==> src/rtl/spi_slave_responder_pkg.sv <==
`default_nettype none
// +----------------------------------------------------------------------------+
// | spi_slave_responder_pkg: shared constants and helpers for the SPI slave.   |
// | Revision: 1.0                                                              |
// +----------------------------------------------------------------------------+
package spi_slave_responder_pkg;

    localparam logic [0:0] ST_IDLE           = 1'b0;
    localparam logic [0:0] ST_ACTIVE         = 1'b1;
    localparam logic [7:0] DEFAULT_FILL_BYTE = 8'hFF;
    localparam int         BIT_CNT_W         = 3;

    // The TX shifter always emits bit 7 first, so LSB-first bytes are mirrored at load.
    function automatic logic [7:0] bit_rev8(input logic [7:0] b);
        logic [7:0] r;
        for (int i = 0; i < 8; i++) begin
            r[i] = b[7-i];
        end
        return r;
    endfunction

endpackage
`default_nettype wire

==> src/rtl/spi_slave_responder_edge_sync.sv <==
`default_nettype none
// +----------------------------------------------------------------------------+
// | spi_edge_sync: multi-flop synchronizer with rise/fall detection.           |
// | Revision: 1.0                                                              |
// +----------------------------------------------------------------------------+
module spi_edge_sync
    import spi_slave_responder_pkg::*;
#(
    parameter int   SYNC_STAGES = 2,
    parameter logic RST_VAL     = 1'b0
) (
    input  logic clk,
    input  logic rst,
    input  logic d,
    output logic rise,
    output logic fall
);

    logic [SYNC_STAGES-1:0] sync_q;
    logic [SYNC_STAGES-1:0] sync_d;
    logic                   dly_q;
    logic                   dly_d;

    always_comb begin
        sync_d = {sync_q[SYNC_STAGES-2:0], d};
        dly_d  = sync_q[SYNC_STAGES-1];
    end

    always_ff @(posedge clk) begin
        if (rst) begin
            sync_q <= {SYNC_STAGES{RST_VAL}};
            dly_q  <= RST_VAL;
        end else begin
            sync_q <= sync_d;
            dly_q  <= dly_d;
        end
    end

    assign rise = sync_q[SYNC_STAGES-1] & ~dly_q;
    assign fall = ~sync_q[SYNC_STAGES-1] & dly_q;

endmodule
`default_nettype wire

==> src/rtl/spi_slave_responder.sv <==
`default_nettype none
// +----------------------------------------------------------------------------+
// | spi_slave_responder: oversampled SPI slave, all CPOL/CPHA modes, 8-bit.    |
// | Revision: 1.0                                                              |
// +----------------------------------------------------------------------------+
module spi_slave_responder
    import spi_slave_responder_pkg::*;
#(
    parameter int         SYNC_STAGES = 2,
    parameter logic [7:0] FILL_BYTE   = DEFAULT_FILL_BYTE
) (
    input  logic       clk,
    input  logic       rst,
    input  logic       SCK,
    input  logic       SS,
    input  logic       MOSI,
    output logic       MISO,
    output logic       MISO_oe,
    input  logic       CPOL,
    input  logic       CPHA,
    input  logic       LSBFE,
    input  logic [7:0] tx_data,
    input  logic       tx_valid,
    output logic       tx_ready,
    output logic [7:0] rx_data,
    output logic       rx_valid,
    output logic       underrun,
    output logic       abort,
    output logic       busy
);

    logic w_sck_rise, w_sck_fall, w_ss_rise, w_ss_fall;

    spi_edge_sync #(.SYNC_STAGES(SYNC_STAGES), .RST_VAL(1'b0)) u_sck_sync (
        .clk (clk), .rst (rst), .d (SCK), .rise (w_sck_rise), .fall (w_sck_fall)
    );

    spi_edge_sync #(.SYNC_STAGES(SYNC_STAGES), .RST_VAL(1'b1)) u_ss_sync (
        .clk (clk), .rst (rst), .d (SS), .rise (w_ss_rise), .fall (w_ss_fall)
    );

    // MOSI shares the SCK pipeline depth so data and clock stay aligned.
    logic [SYNC_STAGES-1:0] mosi_sync_q, mosi_sync_d;
    logic                   w_mosi;

    logic [0:0]           state_q, state_d;
    logic                 cpol_q, cpol_d, cpha_q, cpha_d, lsbfe_q, lsbfe_d;
    logic [BIT_CNT_W-1:0] cnt_q, cnt_d, cnt_after;
    logic [7:0]           tx_sr_q, tx_sr_d, rx_sr_q, rx_sr_d, rx_next;
    logic [7:0]           buf_q, buf_d, rx_data_q, rx_data_d;
    logic                 buf_full_q, buf_full_d;
    logic                 miso_q, miso_d, miso_oe_q, miso_oe_d;
    logic                 rx_valid_q, rx_valid_d, underrun_q, underrun_d, abort_q, abort_d;
    logic                 w_lead, w_trail, w_sample, w_shift;
    logic                 do_load, load_cpha, load_lsb;
    logic [7:0]           load_raw, load_o;

    assign w_mosi  = mosi_sync_q[SYNC_STAGES-1];
    assign w_lead  = cpol_q ? w_sck_fall : w_sck_rise;
    assign w_trail = cpol_q ? w_sck_rise : w_sck_fall;
    assign w_sample = cpha_q ? w_trail : w_lead;
    assign w_shift  = cpha_q ? w_lead  : w_trail;

    always_comb begin
        mosi_sync_d = {mosi_sync_q[SYNC_STAGES-2:0], MOSI};
        state_d     = state_q;
        cpol_d      = cpol_q;
        cpha_d      = cpha_q;
        lsbfe_d     = lsbfe_q;
        cnt_d       = cnt_q;
        tx_sr_d     = tx_sr_q;
        rx_sr_d     = rx_sr_q;
        buf_d       = buf_q;
        buf_full_d  = buf_full_q;
        rx_data_d   = rx_data_q;
        miso_d      = miso_q;
        miso_oe_d   = miso_oe_q;
        rx_valid_d  = 1'b0;
        underrun_d  = 1'b0;
        abort_d     = 1'b0;
        do_load     = 1'b0;
        load_cpha   = cpha_q;
        load_lsb    = lsbfe_q;
        rx_next     = lsbfe_q ? {w_mosi, rx_sr_q[7:1]} : {rx_sr_q[6:0], w_mosi};
        cnt_after   = w_sample ? cnt_q + 3'd1 : cnt_q;

        case (state_q)
            ST_IDLE: begin
                if (w_ss_fall) begin
                    state_d   = ST_ACTIVE;
                    cpol_d    = CPOL;
                    cpha_d    = CPHA;
                    lsbfe_d   = LSBFE;
                    cnt_d     = '0;
                    rx_sr_d   = '0;
                    miso_d    = 1'b0;
                    miso_oe_d = 1'b1;
                    do_load   = 1'b1;
                    load_cpha = CPHA;
                    load_lsb  = LSBFE;
                end
            end
            default: begin
                // With CPHA=0 the trailing edge after the last sample must not eat the reloaded bit.
                if (w_shift && (cpha_q || cnt_q != '0)) begin
                    miso_d  = tx_sr_q[7];
                    tx_sr_d = {tx_sr_q[6:0], 1'b0};
                end
                if (w_sample) begin
                    rx_sr_d = rx_next;
                    cnt_d   = cnt_after;
                    if (cnt_q == 3'd7) begin
                        rx_data_d  = rx_next;
                        rx_valid_d = 1'b1;
                        do_load    = ~w_ss_rise;
                    end
                end
                if (w_ss_rise) begin
                    state_d   = ST_IDLE;
                    miso_d    = 1'b0;
                    miso_oe_d = 1'b0;
                    cnt_d     = '0;
                    rx_sr_d   = '0;
                    abort_d   = (cnt_after != '0);
                end
            end
        endcase

        load_raw = buf_full_q ? buf_q : FILL_BYTE;
        load_o   = load_lsb ? bit_rev8(load_raw) : load_raw;
        if (do_load) begin
            underrun_d = ~buf_full_q;
            buf_full_d = 1'b0;
            if (load_cpha) begin
                tx_sr_d = load_o;
            end else begin
                miso_d  = load_o[7];
                tx_sr_d = {load_o[6:0], 1'b0};
            end
        end

        // A write racing a load from an empty buffer lands in the buffer, not the frame.
        if (tx_valid && !buf_full_q) begin
            buf_d      = tx_data;
            buf_full_d = 1'b1;
        end
    end

    always_ff @(posedge clk) begin
        if (rst) begin
            mosi_sync_q <= '0;
            state_q     <= ST_IDLE;
            cpol_q      <= 1'b0;
            cpha_q      <= 1'b0;
            lsbfe_q     <= 1'b0;
            cnt_q       <= '0;
            tx_sr_q     <= '0;
            rx_sr_q     <= '0;
            buf_q       <= '0;
            buf_full_q  <= 1'b0;
            rx_data_q   <= '0;
            miso_q      <= 1'b0;
            miso_oe_q   <= 1'b0;
            rx_valid_q  <= 1'b0;
            underrun_q  <= 1'b0;
            abort_q     <= 1'b0;
        end else begin
            mosi_sync_q <= mosi_sync_d;
            state_q     <= state_d;
            cpol_q      <= cpol_d;
            cpha_q      <= cpha_d;
            lsbfe_q     <= lsbfe_d;
            cnt_q       <= cnt_d;
            tx_sr_q     <= tx_sr_d;
            rx_sr_q     <= rx_sr_d;
            buf_q       <= buf_d;
            buf_full_q  <= buf_full_d;
            rx_data_q   <= rx_data_d;
            miso_q      <= miso_d;
            miso_oe_q   <= miso_oe_d;
            rx_valid_q  <= rx_valid_d;
            underrun_q  <= underrun_d;
            abort_q     <= abort_d;
        end
    end

    assign MISO     = miso_q;
    assign MISO_oe  = miso_oe_q;
    assign tx_ready = ~buf_full_q;
    assign rx_data  = rx_data_q;
    assign rx_valid = rx_valid_q;
    assign underrun = underrun_q;
    assign abort    = abort_q;
    assign busy     = (state_q == ST_ACTIVE);

endmodule
`default_nettype wire
==> config.mk <==
export PLATFORM = ihp-sg13g2
export DESIGN_NAME = spi_slave_responder
export DESIGN_NICKNAME = d
export VERILOG_FILES = /design/src/rtl/spi_slave_responder_pkg.sv /design/src/rtl/spi_slave_responder_edge_sync.sv /design/src/rtl/spi_slave_responder.sv
export SDC_FILE = /design/constraint.sdc
export NUM_CORES = 1
export LEC_CHECK = 0
export ABC_AREA = 1
export BUFFER_PORTS_ARGS = -buffer_cell sg13g2_buf_4
export CORE_UTILIZATION = 55
export CTS_BUF_LIST = sg13g2_buf_4
export DETAILED_ROUTE_END_ITERATION = 6
export PLACE_DENSITY = 0.78
export SYNTH_ARGS = -nofsm -noshare
export SYNTH_HDL_FRONTEND = slang
export SYNTH_SLANG_ARGS = --single-unit
==> constraint.sdc <==
create_clock -name clk -period 1.7 [get_ports clk]
set_input_delay 0.255 -clock clk [delete_from_list [all_inputs] [get_ports clk]]
set_output_delay 0.255 -clock clk [all_outputs]
set_load 0.02 [all_outputs]
Yosys cells after proc, flatten, opt, wreduce, memory -nomap -nowiden
Index checks and enable logic that the tools add are counted.
{"block": "word_totals", "ff_bits": 53, "word_cells": 97}
{"block": "op_classes", "bitwise": 13, "n_eq_ne": 3, "n_reduce_logical": 18, "mux": 42, "add_sub_neg": 1}
{"operator": "$mux W8", "count": 11}
{"operator": "$mux W1", "count": 26}
{"operator": "$mux W3", "count": 5}
{"operator": "$not A1 Y1", "count": 9}
{"operator": "$reduce_and A2 Y1", "count": 4}
{"operator": "$reduce_bool A2 Y1", "count": 4}
{"operator": "$reduce_bool A3 Y1", "count": 2}
{"operator": "$reduce_or A3 Y1", "count": 2}
{"operator": "$and A1 B1 Y1", "count": 4}
{"operator": "$add A3 B1 Y3 const B", "count": 1}
{"operator": "$eq A3 B3 Y1 const B", "count": 1}
{"operator": "$ne A3 B2 Y1 const B", "count": 1}
{"operator": "$reduce_and A3 Y1", "count": 1}
{"operator": "$logic_and A1 B1 Y1", "count": 2}
{"operator": "$ne A2 B2 Y1 const B", "count": 1}
{"operator": "$reduce_or A2 Y1", "count": 1}
{"operator": "$logic_not A1 Y1", "count": 1}
{"operator": "$logic_or A1 B1 Y1", "count": 1}

Logic depth before layout (Yosys ltp)
Gate-level depths: netlist (run 1).
{"block": "logic_depth", "depth_word": 10, "mapped_depth": 12, "mapped_depth_nobuf": 11}

Hierarchy
From an unflattened synthesis (run 1), not the netlist that was laid out.
{"block": "unflattened", "cells_unflattened": 345, "hier_area_um2": 5236.3}
{"mod": "spi_slave_responder", "instances": 1, "cells_per_inst": 318, "area_per_inst_um2": 4746.4, "seq_area_each_um2": 2302.5}
{"mod": "spi_edge_sync (u_ss_sync)", "instances": 1, "cells_per_inst": 14, "area_per_inst_um2": 248.6, "seq_area_each_um2": 147.0}
{"mod": "spi_edge_sync (u_sck_sync)", "instances": 1, "cells_per_inst": 13, "area_per_inst_um2": 241.3, "seq_area_each_um2": 147.0}

Worst setup path after synthesis (run 1)
No wires, ideal clock.
{"block": "synth_timing", "path_type": "register to register", "start": "register state_q, in the netlist busy", "end": "register tx_sr_q[5]", "path_slack_ns": 0.530, "period_less_slack_ns": 1.170, "path_stages_with_launch": 12, "arrival_ns": 1.052, "cell_sequence": "dfrbpq_1 > inv_4 > nand3_1 > buf_4 > o21ai_1 > buf_4 > buf_8 > nand2b_2 > o21ai_1 > nand3_1 > nor2b_1 > nor2b_2"}
{"block": "synth_via", "elab_chain_cells": 4, "word_cells_on_any_way": 9, "cone_classes": "mux: 6; reduce/logical: 3"}
{"item": "start: declaration", "line_no": "spi_slave_responder.sv:46", "text": "logic [0:0] state_q, state_d;"}
{"item": "start signal: assignment", "line_no": "spi_slave_responder.sv:169", "text": "state_q <= state_d;"}
{"item": "$mux W1"}
{"item": "$mux W8", "line_no": "spi_slave_responder.sv:130", "text": "load_o = load_lsb ? bit_rev8(load_raw) : load_raw;"}
{"item": "$mux W8", "line_no": "spi_slave_responder.sv:134", "text": "if (load_cpha) begin"}
{"item": "$mux W8", "line_no": "spi_slave_responder.sv:131", "text": "if (do_load) begin"}
{"item": "end signal: assignment", "line_no": "spi_slave_responder.sv:174", "text": "tx_sr_q <= tx_sr_d;"}
{"item": "end: declaration", "line_no": "spi_slave_responder.sv:49", "text": "logic [7:0] tx_sr_q, tx_sr_d, rx_sr_q, rx_sr_d, rx_next;"}
Parallel ways exist; a longest one is shown, timed or not.
A chain may end at the register's enable or synchronous reset.

Worst setup path in the final report (run 1)
{"block": "layout_timing", "start": "register state_q, in the netlist busy", "end": "register tx_sr_q[1]"}
Same word-level chain as after synthesis.

==> out/metrics.cfg, run 1 <==
[run_status]
outcome=finished, final reports clean

[detailed_routing]
vias=2223
drtPass1Iterations=4
post_drt_wl_per_cell_um=18.05
route.detailed.drc=0
avgViaCountPerCell=5.158
wl_um=7780
drtAntennaViolNets=0
first_iter_violations=117

[layout]
antenna_cells=0
syn_to_final_growth_pct=19.02
nets=447
final_cell_mix=53 x dfrbpq_1, 53 x tiehi, 40 x buf_4
post-route-util_pct=69.13
drive_gt1_share_pct=13.69

[clock_tree]
cts_setup_buffers=0
clockBufferDepth=2
ctsResizeCount=0
holdBufCountCts=0
clkTransAtPathRegs_ps=50
tritoncts.num_buffers=9
clock_latency_ps=230
clock-root-buffer=buf_4
cts_tree=done
htree_levels=3
cts.sinks=53

[placed_design]
dpl.hpwl_um=6278
place.gp.congestion=0.4848
portBuffers=31

[floorplan]
num_rows=24
chipHeight_um=130.4
io-pin-count=32
core_um2=8622
die-area_um2=17010
die_w_um=130.4
start_util_pct=58.08
nWellTaps=0

[pwr]
ir_drop_mv=3.554
p_leak_nw=193.0
power.density_nw_per_um2=401.3

[sta]
period_needed_ps=1449
slew_headroom_pct=87.31
setup_violations=0
maxSlewViolCount=0
skew_ps=6.315
tns_ps=0
max_freq_mhz=690.1
period_share_pct=85.24
hold_viol=0
drv_fanout=0
tightest_slew_ps=318.1
rsz0062_at_grt=no

[global_route]
antenna_found_initial=0
grt_pass1_vias=2344
grt.total_usage_pct=6.638
grt_start_max_net_pins=9
overflow=0
grt_pass1_wl_um=13000

[critical_path]
cp_data_arrival_time_ps=1560
criticalPathCategory=flip-flop to flip-flop
end_kind=flip-flop
startpoint_type=flip-flop
crit_fanout=8
required_ps=1820

[synthesis]
synthCells=329
synth.yosys.seq_area_share_pct=51.85
synth_seq_cells=53
yosys_warnings=1
synth_area_um2=5008
syn_avg_cell_area_um2=15.22
synth_cell_types=24

[run]
maxCapViolCount=0

[min_path]
min_path_type=primary input to flip-flop

[logic make-up (layout without fill, tap and decap cells)]
logic type	Yosys count	after routing	share of synthesized area, %
and+or+nand+nor	141	141	23.88
other	1	53	0.1449
buffers and inverters	54	104	8.406
AOI/OAI and AO/OA	74	74	13.55
muxes	6	6	2.174
DFF	53	53	51.85
[registers in the layout (all words and copies together), names as in the netlist, 2 cells and up]
| signal | cells |
|---|---|
| tx_sr_q | 8 |
| rx_sr_q | 8 |
| u_ss_sync.sync_q | 2 |
| buf_q | 8 |
| u_sck_sync.sync_q | 2 |
| mosi_sync_q | 2 |
| cnt_q | 3 |
| rx_data | 8 |
[worst paths after layout]
kind | start | end | slack (ps) | cells after the start
max | busy$_SDFF_PP0_ | tx_sr_q[1]$_SDFFE_PP0P_ | 250 | 9
min | rst | mosi_sync_q[1]$_SDFF_PP0_ | 160 | 2
max reg2reg | busy$_SDFF_PP0_ | tx_sr_q[1]$_SDFFE_PP0P_ | 250 | 9
min reg2reg | u_sck_sync.sync_q[0]$_SDFF_PP0_ | u_sck_sync.sync_q[1]$_SDFF_PP0_ | 260 | 1
[per-stage QoR]
step / total power (W) / hold WS (ps) / worst slack, ps / instances / instance area (um^2)
2_1_floorplan: 0.001902 / 246.4 / 530.3 / 381 / 5385
3_3_place_gp: 0.001953 / 246.5 / 347.7 / 419 / 5813
3_5_place_dp: 0.001958 / 254.7 / 279.3 / 419 / 5813
4_1_cts: 0.002412 / 150.6 / 254.4 / 431 / 5960
5_1_grt: 0.002485 / 127.5 / 86.21 / 431 / 5960
6_report: 0.002392 / 164.7 / 250.9 / 431 / 5960
[layer usage]
metal   global-route usage (%)  wire length [um]  up-vias  part of all wire (%)
Metal5                       0                 0        -                     0
Metal4                  0.1370               309        0                   4.0
Metal3                   10.23              3395       48                    44
Metal2                   17.07              4075      917                    52
Metal1                       -                 -     1258                     -
[area by class of cell]
class | instances | area [um^2]
Tie cell | 53 | 384.7
Sequential cell | 53 | 2596
Clock buffer | 9 | 130.6
Fill cell | 443 | 2662
Clock inverter | 3 | 16.33
Multi-Input combinational cell | 221 | 1983
Timing Repair Buffer | 56 | 633.2
Inverter | 36 | 215.9
[report_power, final]
part | total, W | internal (W) | switching [W]
logic | 0.000200 | 0.0000810 | 0.000119
registers | 0.00174 | 0.00172 | 0.0000149
clock network | 0.000455 | 0.000200 | 0.000254
[cell usage after synthesis]
cell | n | area [um^2]
nor2_1 | 31 | 225.0
nor3_1 | 5 | 45.36
buf_4 | 3 | 43.55
nand2b_1 | 11 | 99.79
inv_1 | 29 | 157.9
a21o_1 | 1 | 12.70
a21oi_1 | 35 | 317.5
inv_2 | 5 | 36.29
nand2_1 | 37 | 268.5
a22oi_1 | 2 | 21.70
o21ai_1 | 36 | 326.6
dfrbpq_1 | 53 | 2596
inv_4 | 2 | 21.77
nand2b_2 | 2 | 29.03
buf_1 | 10 | 72.58
nand3_1 | 31 | 281.2
nor2b_1 | 14 | 127.0
mux2_1 | 6 | 108.9
buf_2 | 2 | 18.14
buf_8 | 3 | 70.76
nor4_1 | 1 | 10.89
nand2_2 | 3 | 32.66
tiehi | 1 | 7.258
nor2b_2 | 6 | 76.20
[worst max-delay path, cell delays in order, from the launching register on]
cell and delay, ps:
dfrbpq_1 220, inv_4 50, nand3_1 140, o21ai_1 310, buf_1 220, nand2b_1 80, o21ai_1 70, nand3_1 100
nor2b_1 90, nor2b_2 40
Note: power is estimated with default switching activity, not from simulation.
==> run 2, diff against run 1 <==
- CORE_ASPECT_RATIO: default -> 0.9
- RECOVER_POWER: default -> 100
==> out/metrics.cfg, run 2 (synthesized netlist as in run 1, its figures left out) <==
[sta]
hold_viol=0
hold_slack_ps=165.1
final.setup.worst_slack_ps=172.5
slew_headroom_pct=83.79
period_needed_ps=1527
tightest_slew_ps=406.4
skew_ps=11.63
max_freq_mhz=654.7
rsz0062_at_grt=no
maxSlewViolCount=0
setup_violations=0
drv_fanout=0
tns_ps=0
period_share_pct=89.85

[critical_path]
path_cells=inv_1 -> nand3_1 -> o21ai_1 -> buf_8 -> nand2b_1 -> o21ai_1 -> nand3_1 -> nand2_1 -> nor2b_1 -> nor2b_2
criticalPathCategory=flip-flop to flip-flop
startpoint_type=flip-flop
cp_slowest_cell=o21ai_1
cp_data_arrival_time_ps=1650
r2r_slack_ps=170
end_kind=flip-flop
critPathMaxStageDelay_ps=380
critical_path.top_delay_family=simple AND/OR/NAND/NOR gates
crit_fanout=8
critPathBufInv=2
required_ps=1820

[clock_tree]
holdBufCountCts=0
htree_levels=3
clock_latency_ps=250
clock-root-buffer=buf_4
clockBufferDepth=2
cts_setup_buffers=0
cts.sinks=53
cts_tree=done
tritoncts.num_buffers=9
clkTransAtPathRegs_ps=60
ctsResizeCount=0

[detailed_routing]
drtAntennaViolNets=0
wl_um=8211
avgViaCountPerCell=5.346
vias=2304
drtPass1Iterations=4
post_drt_wl_per_cell_um=19.05
first_iter_violations=79
route.detailed.drc=0

[global_route]
grt.total_usage_pct=7.126
antenna_found_initial=0
grt_start_max_net_pins=9
overflow=0
grt_pass1_wl_um=13790
grt_pass1_vias=2437

[floorplan]
die-area_um2=17020
chipHeight_um=125.5
io-pin-count=32
nWellTaps=0
num_rows=23
die_w_um=135.6
start_util_pct=57.42
core_um2=8722

[pwr]
p_leak_nw=201.3
ir_drop_mv=5.605
power.density_nw_per_um2=410.8
total_power_w=0.002402

[layout]
antenna_cells=0
nets=447
drive_gt1_share_pct=9.281
post-route-util_pct=67.05
syn_to_final_growth_pct=16.78
final_cell_mix=53 x dfrbpq_1, 53 x tiehi, 40 x buf_1
fillers=465

[run]
maxCapViolCount=0

[placed_design]
dpl.hpwl_um=6509
portBuffers=31
place.gp.congestion=0.4857
place_ws_ps=275.1

[min_path]
min_path_type=primary input to flip-flop

[run_status]
outcome=finished, final reports clean

-- run 2: changes by cell type in the layout (fill, tap and decap cells not counted) --
| cell | before | now |
|---|---|---|
| nand2_2 | 3 | 2 |
| buf_8 | 0 | 1 |
| buf_2 | 1 | 0 |
| buf_4 | 40 | 24 |
| inv_1 | 32 | 34 |
| nand2_1 | 37 | 38 |
| inv_4 | 2 | 1 |
| inv_2 | 5 | 4 |
| buf_1 | 24 | 40 |
-- run 2: report_power, final --
part / internal (W) / total, W / switching (W)
sequential: 0.00172 / 0.00174 / 0.0000148
combinational: 0.0000793 / 0.000201 / 0.000122
clock: 0.000200 / 0.000464 / 0.000264
total: 0.00200 / 0.00240 / 0.000400
-- run 2: worst paths after layout --
check	end	from	cells past startpoint
worst min register to register	mosi_sync_q[1]$_SDFF_PP0_	mosi_sync_q[0]$_SDFF_PP0_	1
worst max-delay path	tx_sr_q[5]$_SDFFE_PP0P_	busy$_SDFF_PP0_	10
worst min-delay path	mosi_sync_q[0]$_SDFF_PP0_	MOSI	2
worst max register to register	tx_sr_q[5]$_SDFFE_PP0P_	busy$_SDFF_PP0_	10
-- run 2: cell type report --
cell class | count | area, um^2 | area share (%)
Tie cell | 53 | 384.7 | 6.578
Clock buffer | 9 | 130.6 | 2.234
Clock inverter | 3 | 16.33 | 0.2792
Inverter | 36 | 208.7 | 3.568
Timing Repair Buffer | 56 | 531.6 | 9.091
Multi-Input combinational cell | 221 | 1980 | 33.85
Sequential cell | 53 | 2596 | 44.40
-- run 2: metal layers --
metal / part of all wire, % / wire length [um] / track usage (%)
Metal2: 54 / 4410 / 17.36
Metal3: 44 / 3651 / 11.70
Metal4: 1.8 / 148 / 0
Metal5: 0 / 0 / 0
-- run 2: stage by stage --
| stage | cells | instance area [um^2] |
|---|---|---|
| 6_report | 431 | 5848 |
| 4_1_cts | 431 | 5975 |
| 3_3_place_gp | 419 | 5828 |
| 5_1_grt | 431 | 5848 |
| 3_5_place_dp | 419 | 5828 |
| 2_1_floorplan | 381 | 5385 |
==> run 3, diff against run 2 <==
- clock period: 1.7 -> 1.95 ns (I/O delays scaled with it)
==> out/metrics.cfg, run 3 (synthesized netlist as in run 1, its figures left out) <==
[pwr]
ir_drop_mv=2.245
power.density_nw_per_um2=358.9
total_power_w=0.002090
p_leak_nw=202.2

[global_route]
grt_use_metal4_pct=0.1884
grt_pass1_wl_um=13180
grt_start_max_net_pins=9
grt_pass1_vias=2354
metal2_usage_pct=16.31
grt.total_usage_pct=6.870
overflow=0
top_usage_layer=Metal2
use_metal3_pct=11.47
antenna_found_initial=0

[sta]
rsz0062_at_grt=no
maxSlewViolCount=0
tightest_slew_ps=280.5
setup_violations=0
slew_headroom_pct=88.81
final.setup.worst_slack_ps=450.4
period_share_pct=76.90
hold_viol=0
tns_ps=0
max_freq_mhz=666.8
period_needed_ps=1500
skew_ps=6.970
drv_fanout=0

[floorplan]
num_rows=23
io-pin-count=32
nWellTaps=0
core_um2=8722
die_w_um=135.6
start_util_pct=57.42
chipHeight_um=125.5
die-area_um2=17020

[layout]
post-route-util_pct=66.76
syn_to_final_growth_pct=16.27
final_cell_mix=53 x dfrbpq_1, 53 x tiehi, 40 x buf_1
nets=446
drive_gt1_share_pct=8.837
antenna_cells=0
fin_area_um2=5822

[critical_path]
cp_data_arrival_time_ps=1620
required_ps=2070
r2r_start=cpol_q$_SDFFE_PP0P_
critical_path.top_delay_family=buffers and inverters
critPathMaxStageDelay_ps=210
worstSetupStartpoint=cpol_q$_SDFFE_PP0P_
criticalPathCategory=flip-flop to flip-flop
r2r_slack_ps=450
startpoint_type=flip-flop
end_kind=flip-flop
path_cells=inv_1 -> nand3_1 -> nand3_1 -> nand3_1 -> nor2_1 -> inv_1 -> nor2_1 -> inv_1 -> buf_1 -> buf_1 -> o21ai_1 -> a21oi_1
crit_fanout=7
cp_slowest_cell=dfrbpq_1
critPathBufInv=5

[clock_tree]
clock_latency_ps=240
cts_setup_buffers=0
clock-root-buffer=buf_4
clockBufferDepth=2
cts_tree=done
ctsResizeCount=0
clkTransAtPathRegs_ps=50
htree_levels=3
tritoncts.num_buffers=9
holdBufCountCts=0
cts.sinks=53

[min_path]
min_from=SS
min_path_type=primary input to flip-flop

[placed_design]
place_area_um2=5804
portBuffers=31
place.gp.congestion=0.4872
place_ws_ps=494.1
dpl.hpwl_um=6499

[detailed_routing]
avgViaCountPerCell=5.216
route.detailed.drc=0
post_drt_wl_per_cell_um=18.83
wl_um=8098
drtPass1Iterations=4
drtAntennaViolNets=0
first_iter_violations=80
vias=2243

[run]
maxCapViolCount=0

[run_status]
outcome=finished, final reports clean

## run 3: layer usage
| metal | wire, um | up-vias |
|---|---|---|
| Metal1 | - | 1264 |
| Metal2 | 4435 | 963 |
| Metal3 | 3560 | 16 |
| Metal4 | 102 | 0 |
| Metal5 | 0 | - |
## run 3: cell type report
| cell class | instances | area, um^2 |
|---|---|---|
| tie | 53 | 384.7 |
| clock buffer | 9 | 130.6 |
| multi-input combinational | 221 | 1980 |
| inverter | 36 | 206.8 |
| sequential | 53 | 2596 |
| fill | 463 | 2899 |
| clock inverter | 3 | 16.33 |
| timing repair buffer | 55 | 508.0 |
## run 3: power by group
part           internal (W)  switching [W]
Combinational     0.0000659       0.000105
Clock              0.000175       0.000229
Sequential          0.00150      0.0000135
Total               0.00174       0.000347
## run 3: path summary, 6_finish.rpt
kind / end / depth (start not counted)
max: rx_data[1]$_SDFFE_PP0P_ / 12
min: u_ss_sync.sync_q[0]$_SDFF_PP1_ / 2
max reg2reg: rx_data[1]$_SDFFE_PP0P_ / 12
min reg2reg: mosi_sync_q[1]$_SDFF_PP0_ / 1
## run 3: metrics by stage
step | hold slack, ps | cells
floorplan | 246.4 | 381
global placement | 247.8 | 418
detailed placement | 250.5 | 418
CTS | 195.6 | 430
global route | 170.8 | 430
finish | 205.1 | 430
## run 3: worst register-to-register path: cells and delay by family, from the launching register on
family | cells | stage delay, ps
DFF | 1 | 210
AOI/OAI and AO/OA | 2 | 160
buffers and inverters | 5 | 520
and+or+nand+nor | 5 | 490
